File: config.mk
export PLATFORM = ihp-sg13g2
export DESIGN_NAME = line_decoder_seq
export DESIGN_NICKNAME = d
export VERILOG_FILES = /design/src/rtl/line_decoder_seq.sv
export SDC_FILE = /design/constraint.sdc
export NUM_CORES = 1
export LEC_CHECK = 0
export ABC_AREA = 1
export BUFFER_PORTS_ARGS = -buffer_cell sg13g2_buf_1
export CORE_MARGIN = 17
export CORE_UTILIZATION = 35
export CTS_CLUSTER_SIZE = 5
export DETAILED_ROUTE_END_ITERATION = 8
export PLACE_DENSITY = 0.63
export SLEW_MARGIN = 5
export SYNTH_ARGS = -nofsm -noshare
export SYNTH_HDL_FRONTEND = slang
export SYNTH_SLANG_ARGS = --single-unit
File: constraint.sdc
create_clock -name clk -period 1.3 [get_ports clk]
set_input_delay 0.325 -clock clk [delete_from_list [all_inputs] [get_ports clk]]
set_output_delay 0.325 -clock clk [all_outputs]
set_load 0.01 [all_outputs]
File: src/rtl/line_decoder_seq.sv
// Registered SEL_W-to-2**SEL_W line decoder with one-hot/thermometer output
// and an auto-advancing index for sequential line scans.
//
// state     | meaning
// ----------+-----------------------------------------------------------
// ST_IDLE   | no index loaded since reset; D inactive, step ignored
// ST_ACTIVE | index loaded; D follows idx/mode while en=1, step may advance
module line_decoder_seq #(
    parameter int SEL_W      = 4,
    parameter bit ACTIVE_LOW = 1'b0
) (
    input  logic                    clk,
    input  logic                    rst_n,
    input  logic                    load,
    input  logic [SEL_W-1:0]        A,
    input  logic [1:0]              mode,
    input  logic                    step,
    input  logic                    en,
    output logic [(2**SEL_W)-1:0]   D,
    output logic [SEL_W-1:0]        idx,
    output logic                    valid,
    output logic                    wrap
);

    localparam int                  OUT_W      = 2**SEL_W;
    localparam logic [SEL_W-1:0]    IDX_MAX    = '1;
    localparam logic [OUT_W-1:0]    D_INACTIVE = {OUT_W{ACTIVE_LOW}};
    localparam logic [OUT_W-1:0]    D_LSB      = {{(OUT_W-1){1'b0}}, 1'b1};

    typedef enum logic {
        ST_IDLE   = 1'b0,
        ST_ACTIVE = 1'b1
    } state_t;

    state_t             r_state;
    logic [SEL_W-1:0]   r_idx;
    logic [1:0]         r_mode;
    logic               r_wrap;
    logic [OUT_W-1:0]   r_d;

    state_t             w_state_next;
    logic [SEL_W-1:0]   w_idx_next;
    logic [1:0]         w_mode_next;
    logic               w_wrap_next;
    logic [OUT_W-1:0]   w_onehot;
    logic [OUT_W-1:0]   w_therm;
    logic [OUT_W-1:0]   w_d_active;
    logic [OUT_W-1:0]   w_d_next;

    // load has priority over step; a step only counts once a scan is armed
    always_comb begin
        w_state_next = r_state;
        w_idx_next   = r_idx;
        w_mode_next  = r_mode;
        w_wrap_next  = 1'b0;
        if (load) begin
            w_state_next = ST_ACTIVE;
            w_idx_next   = A;
            w_mode_next  = mode;
        end else if ((r_state == ST_ACTIVE) && r_mode[1] && step) begin
            w_idx_next  = r_idx + 1'b1;
            w_wrap_next = (r_idx == IDX_MAX);
        end
    end

    // Thermometer = all bits at or below idx: (onehot << 1) - 1, which
    // naturally becomes all-ones when idx is the top line.
    always_comb begin
        w_onehot   = D_LSB << w_idx_next;
        w_therm    = (w_onehot << 1) - D_LSB;
        w_d_active = '0;
        if ((w_state_next == ST_ACTIVE) && en) begin
            w_d_active = w_mode_next[0] ? w_therm : w_onehot;
        end
        w_d_next = ACTIVE_LOW ? ~w_d_active : w_d_active;
    end

    always_ff @(posedge clk or negedge rst_n) begin
        if (!rst_n) begin
            r_state <= ST_IDLE;
            r_idx   <= '0;
            r_mode  <= 2'b00;
            r_wrap  <= 1'b0;
            r_d     <= D_INACTIVE;
        end else begin
            r_state <= w_state_next;
            r_idx   <= w_idx_next;
            r_mode  <= w_mode_next;
            r_wrap  <= w_wrap_next;
            r_d     <= w_d_next;
        end
    end

    assign D     = r_d;
    assign idx   = r_idx;
    assign valid = (r_state == ST_ACTIVE);
    assign wrap  = r_wrap;

endmodule

After elaboration in Yosys (flattened, before gate mapping)
Index checks and enable logic that the tools add are counted.

Register bits after elaboration: 24. Output and inout bits: 22. Word-level logic and storage cells: 21.

$add $sub $neg: 2. Equal/unequal tests: 1. Shift-type cells: 1. Multiplexer cells: 8. Reductions and logical operators: 3.

Operator list (count): $mux 16 (2); $shl 1x4->16 const A (1); $sub 16x1->16 const B (1); $mux 4 (2); $add 4x1->4 const B (1); $eq 4x4->1 const B (1); $mux 1 (4); $logic_and 1x1->1 (3).

Longest topological paths before layout
Gate-level depths: netlist (run 1).

Word-level depth: 8. Mapped depth: 13.

Worst setup path after synthesis (run 1)
No wires, ideal clock.

Path type: input port to flip-flop. Start: input port step. End: register r_d[6] (netlist: D[6]). Setup time: 0.121 ns. Arrival: 1.050 ns. Setup slack: 0.129 ns. Stages: 12. Path buffers: 0. Cell sequence: nand2_2 nor2_2 nand3_1 nand2b_1 nand3_1 nand2_2 inv_2 nor2_2 nand2_2 nand2_1 nor2_1 nor2_2.

Longest elaborated chain between the ends: 7.

Ends and longest elaborated chain: start, declared (RTL line 17) `input logic step,`; $logic_and 1x1->1 * (RTL line 60) `end else if ((r_state == ST_ACTIVE) && r_mode[1] && step) begin`; $mux 4 * (RTL line 60); $mux 4 * (RTL line 56) `if (load) begin`; named net w_idx_next[2] (RTL line 42) `logic [SEL_W-1:0] w_idx_next;`; $shl 1x4->16 * (RTL line 69) `w_onehot = D_LSB << w_idx_next;`; $sub 16x1->16 (RTL line 70) `w_therm = (w_onehot << 1) - D_LSB;`; $mux 16 * (RTL line 73) `w_d_active = w_mode_next[0] ? w_therm : w_onehot;`; $mux 16 * (RTL line 72) `if ((w_state_next == ST_ACTIVE) && en) begin`; named net w_d_active[6] (RTL line 47) `logic [OUT_W-1:0] w_d_active;`; end signal, assigned (RTL line 90) `r_d <= w_d_next;`; end, declared (RTL line 39) `logic [OUT_W-1:0] r_d;`.

The timed path passes the listed nets; every way through them passes the cells marked *. A chain may end at the register's enable or synchronous reset.

Worst setup path after layout (run 1)
Start: register r_state (netlist: valid). End: register r_d[6] (netlist: D[6]).

Longest elaborated chain between the ends: 8.

Ends and longest elaborated chain: start, declared (RTL line 35) `state_t r_state;`; start signal, assigned (RTL line 86) `r_state <= w_state_next;`; $logic_and 1x1->1 (2 in series) (RTL line 60); $mux 4 (RTL line 60); $mux 4 (RTL line 56); $shl 1x4->16 (RTL line 69); $sub 16x1->16 (RTL line 70); $mux 16 (RTL line 73); $mux 16 * (RTL line 72); named net w_d_active[6] (RTL line 47).

Marked as above.

==> results of run 1 <==
==> state kept, by name, summed over array words and instances (netlist names) <==
signal / count
r_mode: 2
valid: 1
wrap: 1
D: 16
idx: 4
==> final timing paths <==
path / to / slack (ns) / cells after the start
worst max-delay path: D[6]$_DFF_PN0_ / 0.1 / 12
worst min-delay path: r_mode[1]$_DFFE_PN0P_ / 0.30 / 3
worst max register to register: D[6]$_DFF_PN0_ / 0.1 / 12
worst min register to register: r_mode[1]$_DFFE_PN0P_ / 0.32 / 2
max in group asynchronous: D[11]$_DFF_PN0_ / 0.56 / 2
min in group asynchronous: idx[2]$_DFF_PN0_ / 0.47 / 1
==> routing by layer <==
metal	share of wire	track usage	wire length, um	up-vias
Metal5	0	0	0	-
Metal4	0.018	0	66	0
Metal3	0.39	0.0631	1450	16
Metal2	0.59	0.125	2190	416
Metal1	-	-	-	551
==> cell usage after synthesis (all sizes together) <==
cell type / instances
a22oi: 1
nand3: 9
o21ai: 2
dfrbpq: 24
nand2b: 7
buf: 1
nor2b: 2
a21oi: 9
nor3: 3
nor2: 20
nand4: 1
nand2: 31
inv: 16
==> where the power goes <==
group	switching [mW]	internal (mW)	total [mW]
Combinational	0.140	0.0917	0.232
Clock	0.143	0.142	0.285
Sequential	0.0131	1.06	1.07
Total	0.296	1.29	1.59
==> metrics by stage <==
step	setup TNS (ns)	cells	hold slack, ns	cell area, um2
after floorplan	0	126	0.291	2040
after global placement	-0.561	181	0.305	2430
after detailed placement	-0.801	181	0.316	2430
after CTS	0	186	0.295	2510
after global routing	-0.100	193	0.300	2600
final	0	193	0.299	2600
==> cell families (layout without fill, tap and decap cells) <==
group,Yosys count,count (layout),share of synthesized area
and+or+nand+nor,73,73,0.314
DFF,24,24,0.575
buffers and inverters,17,84,0.0560
AOI/OAI and AO/OA,12,12,0.0542
==> what timing repair did <==
item                       4_1_cts  5_1_grt
setup endpoints to repair        0       14
hold buffers                     0        0
resized for setup                0        9
setup buffers                    0        7
==> layout make-up <==
cell class              instances  area share
inverters                      16      0.0384
flip-flops and latches         24       0.453
multi-input cells              85       0.301
repair buffers                 63       0.180
clock buffers                   5      0.0279
==> critical path, stage by stage, from the launching register on <==
cell	delay, ns
sg13g2_dfrbpq_2	0.20
sg13g2_nand2_2	0.08
sg13g2_nor3_2	0.12
sg13g2_buf_1	0.09
sg13g2_nor2_1	0.03
sg13g2_a22oi_1	0.10
sg13g2_buf_2	0.13
sg13g2_nand2_2	0.07
sg13g2_inv_1	0.05
sg13g2_nand2_1	0.05
sg13g2_nor2_1	0.07
sg13g2_nor2_1	0.06
sg13g2_nor2_2	0.04
==> metrics.md, run 1 <==
| Metric | Value |
|---|---|
| Run status | `finished, final reports clean` |
| DRC marker count from the first detailed-route iteration | `54` |
| Required time of the critical path | `1.37 ns` |
| Final GP Congestion | `0.449` |
| Placement Rows | `19` |
| Sum of net half-perimeters after detailed placement | `2970 um` |
| Leading post-synthesis cells by cell area | `sg13g2_dfrbpq_1, sg13g2_nand2_1, sg13g2_nor2_1` |
| Antenna diode count | `0` |
| Initial core utilization | `0.375` |
| Area added between synthesis and finish | `27.3%` |
| HP Class | `input pin to register` |
| Critical path fanouts, max | `5` |
| Maximum achievable frequency | `0.831 GHz` |
| Die outline area | `12200 um2` |
| Clock latency of the later-clocked register in the worst-skew pair | `0.19 ns` |
| Proportion of netlist area held by the largest area contributor | `0.575` |
| Fraction of layout cells with a size suffix above 1 | `0.197` |
| Via/cell ratio | `5.09` |
| Count of nets left with antenna violations after detail routing | `0` |
| Unrepaired setup endpoints after global routing | `true` |
| Root Buffer Master | `sg13g2_buf_4` |
| Storage cell area | `1180 um2` |
| Leakage power summed over all cells | `186 nW` |
| Synth Area per Inst | `16.2 um2` |
| Number of clock sinks | `24` |
| Well-tap cell count | `0` |
| Worst setup skew after layout | `0.00316 ns` |
| Synth cell types | `20` |
| Setup Crit Path Kind | `register to register` |
| Area of the mapped netlist | `2040 um2` |
| Ys Warns | `1` |
| Launching point of the worst reg2reg path | `valid$_DFF_PN0_` |
| PwrDens | `611 nW/um2` |
| Number of DRC violations after detailed routing | `0` |
| Slack of the critical path | `0.0964 ns` |
| Total grt overflow | `0` |
| Number of failing hold endpoints at the final stage | `0` |
| Maximum clock insertion buffer count | `2` |
| TritonCTS buffer count | `5` |
| Final core area utilization | `0.477` |
| Most common cell after layout, fill and taps aside | `sg13g2_buf_1` |
| Final slew viol count | `0` |
| Number of max-fanout violations in the final report | `0` |
| Total of buffers placed on input and output ports | `32` |
| Endpoint class of the critical path | `register` |
| Setup-violating endpoint count in the final report | `0` |
| Setup slack after placement | `-0.0975 ns` |
| Vias | `983` |
| Post-synthesis net count | `137` |
| Commonest non-fill, non-tap cells in the layout | `sg13g2_buf_1, sg13g2_dfrbpq_1, sg13g2_nand2_1` |
| Wire length of the first global-routing pass | `6070 um` |
| Final Cycle Share | `0.926` |
| Drt wl/cell | `19.2 um` |
| Reported max-cap violation count | `0` |
| Number of H-tree branching levels | `2` |
| Launch point of the critical path | `valid$_DFF_PN0_` |
| Footprint of the multi-input gates | `782 um2` |
| GRT Util Overall | `0.0450` |
| Clock tree from TritonCTS | `built` |
| Max_slew headroom | `0.917` |
| Number of optimization iterations in the first detailed-route pass | `4` |
| Layout Nets | `206` |
| Crit start category | `register` |
| Data arrival, critical path | `1.28 ns` |
| Clock period minus worst slack | `1.20 ns` |
| Slew at the pin closest to its max-slew limit | `0.208 ns` |
| Number of filler instances in the final layout | `349` |
| IR Drop Worst-Case VDD | `4.81 mV` |
| Cell count after synthesis | `126` |
| Overall power consumption | `1.59 mW` |
| Via count of the first global-routing pass | `988` |
| Number of ports placed on the die boundary | `33` |
| Wire length reported by the detailed router | `3700 um` |
| Std-Cell Core Area | `5450 um2` |
| Hold_sp | `mode[1]` |
| Die Height | `110 um` |
| Maximum number of pins on one net before global-route repair | `9` |
| Number of flip-flops and latches in the synthesized netlist | `24` |
| Die boundary width | `110 um` |
| Register area share after synthesis | `0.575` |
| Worst-path clk slew | `0.04 ns` |
| Cell taking the most area after synthesis | `sg13g2_dfrbpq_1` |
| Antenna violations before repair | `0` |
No activity file was read; power rests on OpenSTA's default activity.
==> run 2, diff against run 1 <==
Settings changed: CELL_PAD_IN_SITES_DETAIL_PLACEMENT from default to 1, CELL_PAD_IN_SITES_GLOBAL_PLACEMENT from default to 2, CORE_UTILIZATION 35 to 33, PLACE_DENSITY 0.63 to 0.86.
==> run 2 against run 1 <==
  * The run now ends with negative setup slack unresolved
  * Sequential cell count did not move
  * Combinational power rose by 14%
  * Total power rose by 3.0%
  * Final cell count rose by 2.1%
  * First-iteration DRC count fell by 3.7%
  * Critical endpoint is now D[4]$_DFF_PN0_
  * Largest power group unchanged
  * Highest routed layer unchanged
==> metrics.md, run 2 (synthesized netlist as in run 1, its figures left out) <==
| Metric | Value |
|---|---|
| Run status | `finished with violations` |
| Violations in the final reports | `negative setup slack` |
| Number of failing hold endpoints at the final stage | `0 (unchanged)` |
| Vias | `1002 (+1.9%)` |
| Die outline area | `12700 um2 (+4.2%)` |
| Slack of the critical path | `-0.0179 ns (-0.114 ns)` |
| Leakage power summed over all cells | `193 nW (+3.8%)` |
| DRC marker count from the first detailed-route iteration | `52 (-3.7%)` |
| Required time of the critical path | `1.37 ns (about the same)` |
| Area added between synthesis and finish | `31.1%` |
| Layout Nets | `210 (+1.9%)` |
| Unrepaired setup endpoints after global routing | `true` |
| Hold-fix buffer count after cts | `0 (unchanged)` |
| Crit start category | `register` |
| Clock tree from TritonCTS | `built` |
| Clock latency of the later-clocked register in the worst-skew pair | `0.20 ns (about the same)` |
| Final Cycle Share | `1.01 (+0.0879)` |
| Total grt overflow | `0 (unchanged)` |
| TNS Setup | `-0.0215 ns (-0.0215 ns)` |
| Std-Cell Core Area | `5910 um2 (+8.6%)` |
| Most common cell after layout, fill and taps aside | `sg13g2_buf_1` |
| Data arrival, critical path | `1.39 ns (+0.11 ns)` |
| HP Class | `input pin to register` |
| TritonCTS buffer count | `5 (unchanged)` |
| Fraction of layout cells with a size suffix above 1 | `0.264 (+0.0671)` |
| Root Buffer Master | `sg13g2_buf_4` |
| Drt wl/cell | `23.5 um (+23%)` |
| Flip-flop count of the largest register after layout | `16 (unchanged)` |
| Worst-path clk slew | `0.05 ns (about the same)` |
| Overall power consumption | `1.64 mW (+3.0%)` |
| PwrDens | `611 nW/um2 (about the same)` |
| Via count of the first global-routing pass | `1067 (+8.0%)` |
| Reported max-cap violation count | `0 (unchanged)` |
| Wire length on Metal2 | `3000 um (+37%)` |
| Number of ports placed on the die boundary | `33 (unchanged)` |
| Post-Place Cells | `183 (+1.1%)` |
| Number of optimization iterations in the first detailed-route pass | `4 (unchanged)` |
| Die boundary width | `113 um (+2.1%)` |
| Placement Rows | `20 (+1)` |
| Maximum number of pins on one net before global-route repair | `9 (unchanged)` |
| IR Drop Worst-Case VDD | `3.20 mV (-34%)` |
| Final Non-Filler Cells | `197 (+2.1%)` |
| Well-tap cell count | `0 (unchanged)` |
| Number of DRC violations after detailed routing | `0 (unchanged)` |
| Max_slew headroom | `0.909 (-0.00816)` |
| Number of max-fanout violations in the final report | `0 (unchanged)` |
| Number of clock sinks | `24 (unchanged)` |
| Maximum clock insertion buffer count | `2 (unchanged)` |
| Setup Crit Path Kind | `register to register` |
| Total length of routed Metal4 wires | `40 um (-39%)` |
| GRT Util Overall | `0.0501 (+0.00515)` |
| Number of H-tree branching levels | `2 (unchanged)` |
| Wire length of the first global-routing pass | `6830 um (+13%)` |
| Antenna violations before repair | `0 (unchanged)` |
| Detail Route Metal3 WL | `1590 um (+9.7%)` |
| Via/cell ratio | `5.09 (-0.14%)` |
| Clock period minus worst slack | `1.32 ns (+0.114 ns)` |
| Endpoint class of the critical path | `register` |
| Count of nets left with antenna violations after detail routing | `0 (unchanged)` |
| Commonest non-fill, non-tap cells in the layout | `sg13g2_buf_1, sg13g2_dfrbpq_1, sg13g2_nand2_2` |
| Worst setup skew after layout | `0.00960 ns (+0.00645 ns)` |
| Slew at the pin closest to its max-slew limit | `0.228 ns (+0.0205 ns)` |
| Initial core utilization | `0.345 (-0.0297)` |
| Antenna diode count | `0 (unchanged)` |
| Final GP Congestion | `0.436 (-3.1%)` |
| Setup-violating endpoint count in the final report | `2 (+2)` |
| Sum of net half-perimeters after detailed placement | `3600 um (+21%)` |
| Maximum achievable frequency | `0.759 GHz (-8.7%)` |
| Wire length reported by the detailed router | `4630 um (+25%)` |
| Die Height | `113 um (+2.1%)` |
| Final slew viol count | `0 (unchanged)` |
| Critical path fanouts, max | `5 (unchanged)` |
| Total of buffers placed on input and output ports | `32 (unchanged)` |
run 2: worst max-delay path, stage by stage, from the launching register on:
cell	delay [ns]
sg13g2_dfrbpq_1	0.22
sg13g2_inv_1	0.07
sg13g2_nor3_2	0.11
sg13g2_buf_1	0.11
sg13g2_nor2_1	0.04
sg13g2_a22oi_1	0.20
sg13g2_buf_1	0.12
sg13g2_nand3_1	0.11
sg13g2_nand2_1	0.07
sg13g2_nand2_1	0.07
sg13g2_a21oi_1	0.06
run 2: area by class of cell:
cell class | count | area, um2
Sequential cell | 24 | 1180
Multi-Input combinational cell | 85 | 827
Inverter | 16 | 102
Clock buffer | 5 | 72.6
Timing Repair Buffer | 67 | 499
Fill cell | 439 | 3240
run 2: routing by layer:
metal   part of all wire  up-vias  track usage
Metal1                 -      558            -
Metal2              0.65      434        0.145
Metal3              0.34       10       0.0659
Metal4            0.0086        0            0
Metal5                 0        -            0
run 2: per-stage QoR:
step | hold WS, ns | util | setup WS [ns] | cell area (um2)
2_1_floorplan | 0.291 | - | 0.129 | 2040
3_3_place_gp | 0.312 | 0.416 | -0.0985 | 2460
3_5_place_dp | 0.317 | 0.416 | -0.169 | 2460
4_1_cts | 0.298 | 0.428 | 0.0183 | 2530
5_1_grt | 0.293 | 0.453 | -0.149 | 2680
6_report | 0.299 | 0.453 | -0.0179 | 2680
run 2: timing repair:
item	in CTS	in global routing
gates resized for setup	0	23
setup buffers	0	9
endpoints found under the setup margin	0	16
run 2: power by group:
| part | switching [mW] | total (mW) | internal, mW |
|---|---|---|---|
| sequential | 0.0143 | 1.07 | 1.06 |
| combinational | 0.163 | 0.264 | 0.102 |
| clock | 0.157 | 0.299 | 0.142 |
| total | 0.334 | 1.64 | 1.30 |
run 2: final timing paths:
path | slack (ns) | endpoint | start | cells past startpoint
max in group asynchronous | 0.58 | D[3]$_DFF_PN0_ | rst_n | 2
min reg2reg | 0.32 | r_mode[1]$_DFFE_PN0P_ | r_mode[1]$_DFFE_PN0P_ | 2
max reg2reg | -0.02 | D[4]$_DFF_PN0_ | idx[0]$_DFF_PN0_ | 10
max | -0.02 | D[4]$_DFF_PN0_ | idx[0]$_DFF_PN0_ | 10
min | 0.30 | r_mode[1]$_DFFE_PN0P_ | mode[1] | 3
min in group asynchronous | 0.44 | D[1]$_DFF_PN0_ | rst_n | 1
==> run 3, diff against run 2 <==
Settings changed: CORE_ASPECT_RATIO from default to 0.7.
==> run 3 against run 2 <==
  * The flow now finishes without violations
  * Worst setup slack gained 0.052 ns
  * Register-to-register slack gained 0.07 ns
  * Non-clock buffer count shrank 2
  * Critical endpoint is now D[3]$_DFF_PN0_
==> metrics.md, run 3 (synthesized netlist as in run 1, its figures left out) <==
| Metric | Value |
|---|---|
| Number of clock sinks | `24 (unchanged)` |
| Slew at the pin closest to its max-slew limit | `0.213 ns (-0.0154 ns)` |
| Total of buffers placed on input and output ports | `32 (unchanged)` |
| Final slew viol count | `0 (unchanged)` |
| Die boundary width | `128 um (+14%)` |
| Die outline area | `12800 um2 (+0.68%)` |
| Final Non-Filler Cells | `195 (-1.0%)` |
| Layout Nets | `208 (-0.95%)` |
| GRT Util Overall | `0.0518 (+0.00165)` |
| PwrDens | `607 nW/um2 (-0.64%)` |
| HP Class | `input pin to register` |
| Commonest non-fill, non-tap cells in the layout | `sg13g2_buf_1, sg13g2_dfrbpq_1, sg13g2_nand2_1` |
| Max_slew headroom | `0.915 (+0.00613)` |
| Data arrival, critical path | `1.33 ns (-0.06 ns)` |
| Flip-flop count of the largest register after layout | `16 (unchanged)` |
| TritonCTS buffer count | `5 (unchanged)` |
| Unrepaired setup endpoints after global routing | `true` |
| Number of DRC violations after detailed routing | `0 (unchanged)` |
| Area added between synthesis and finish | `31.2% (about the same)` |
| Die Height | `99.8 um (-11%)` |
| DRC marker count from the first detailed-route iteration | `57 (+9.6%)` |
| Hold-fix buffer count after cts | `0 (unchanged)` |
| Reg2reg path depth | `9 (-1)` |
| Worst hold stages | `3 (unchanged)` |
| Run status | `finished, final reports clean` |
| Sum of net half-perimeters after detailed placement | `3630 um (+0.59%)` |
| Post-Place Cells | `182 (-0.55%)` |
| Maximum number of pins on one net before global-route repair | `9 (unchanged)` |
| Leakage power summed over all cells | `181 nW (-6.2%)` |
| Wire length reported by the detailed router | `4560 um (-1.6%)` |
| Number of H-tree branching levels | `2 (unchanged)` |
| Via count of the first global-routing pass | `1139 (+6.7%)` |
| Clock period minus worst slack | `1.27 ns (-0.0522 ns)` |
| Number of optimization iterations in the first detailed-route pass | `4 (unchanged)` |
| TNS Setup | `0 ns (+0.0215 ns)` |
| Slack of the worst reg-to-reg path | `0.05 ns (+0.07 ns)` |
| Clock latency of the later-clocked register in the worst-skew pair | `0.19 ns (about the same)` |
| Maximum achievable frequency | `0.790 GHz (+4.1%)` |
| Number of failing hold endpoints at the final stage | `0 (unchanged)` |
| Worst-path clk slew | `0.04 ns (about the same)` |
| Drt wl/cell | `23.4 um (-0.57%)` |
| Total grt overflow | `0 (unchanged)` |
| Endpoint class of the critical path | `register` |
| Placement Rows | `16 (-20%)` |
| Reported max-cap violation count | `0 (unchanged)` |
| Well-tap cell count | `0 (unchanged)` |
| Final Cycle Share | `0.974 (-0.0402)` |
| Clock tree from TritonCTS | `built` |
| Final GP Congestion | `0.450 (+3.3%)` |
| Setup Crit Path Kind | `input pin to register` |
| Setup-violating endpoint count in the final report | `0 (-2)` |
| Fraction of layout cells with a size suffix above 1 | `0.262 (-0.00242)` |
| Crit start category | `input pin` |
| Antenna diode count | `0 (unchanged)` |
| Number of ports placed on the die boundary | `33 (unchanged)` |
| Worst setup skew after layout | `0.00555 ns (-0.00405 ns)` |
| Initial core utilization | `0.361 (+0.0155)` |
| IR Drop Worst-Case VDD | `4.01 mV (+25%)` |
| Required time of the critical path | `1.36 ns (about the same)` |
| Critical path fanouts, max | `7 (+2)` |
| Overall power consumption | `1.63 mW (-0.57%)` |
| Most common cell after layout, fill and taps aside | `sg13g2_buf_1` |
| Std-Cell Core Area | `5660 um2 (-4.3%)` |
| Root Buffer Master | `sg13g2_buf_4` |
| Via/cell ratio | `5.21 (+2.3%)` |
| Count of nets left with antenna violations after detail routing | `0 (unchanged)` |
| Wire length of the first global-routing pass | `7260 um (+6.3%)` |
| Antenna violations before repair | `0 (unchanged)` |
| Maximum clock insertion buffer count | `2 (unchanged)` |
| Number of max-fanout violations in the final report | `0 (unchanged)` |
| Final hold slack | `0.292 ns (-0.00726 ns)` |
| Vias | `1015 (+1.3%)` |
[run 3: critical path, stage by stage]
cell,delay [ns]
sg13g2_buf_1,0.07
sg13g2_nand2_2,0.08
sg13g2_nor3_2,0.13
sg13g2_nand3_1,0.13
sg13g2_nand3_1,0.09
sg13g2_nand2_2,0.14
sg13g2_buf_2,0.12
sg13g2_nor2_1,0.09
sg13g2_nand2_1,0.07
sg13g2_a21oi_1,0.07
[run 3: stage by stage]
stage	setup WS, ns	util	cell area [um2]
6_report	0.0343	0.473	2680
3_5_place_dp	-0.128	0.433	2450
3_3_place_gp	-0.0659	0.433	2450
2_1_floorplan	0.129	-	2040
5_1_grt	-0.0938	0.473	2680
4_1_cts	0.0352	0.446	2530
[run 3: layout make-up]
type,instances,area (um2)
multi-input cells,85,820
clock buffers,5,72.6
fillers,407,2980
inverters,16,102
repair buffers,65,508
flip-flops and latches,24,1180
[run 3: worst paths after layout]
path,to,start
setup / recovery,D[3]$_DFF_PN0_,step
hold / removal,r_mode[1]$_DFFE_PN0P_,mode[1]
setup reg to reg,D[3]$_DFF_PN0_,valid$_DFF_PN0_
hold reg to reg,r_mode[1]$_DFFE_PN0P_,r_mode[1]$_DFFE_PN0P_
max in group asynchronous,wrap$_DFF_PN0_,rst_n
min in group asynchronous,D[7]$_DFF_PN0_,rst_n
[run 3: timing repair]
action	CTS	global route
setup buffers	0	8
hold endpoints to repair	0	0
resized for setup	0	19
setup endpoints to repair	0	16
[run 3: metal layers]
layer	vias to the layer above	global-route usage	wire length, um
Metal4	0	0.00763	186
Metal3	22	0.0777	1830
Metal1	553	-	-
Metal2	440	0.130	2540
Metal5	-	0	0
[run 3: report_power, final]
| group | internal [mW] | switching (mW) | total (mW) |
|---|---|---|---|
| logic | 0.104 | 0.158 | 0.263 |
| registers | 1.06 | 0.0132 | 1.07 |
| clock network | 0.142 | 0.150 | 0.292 |
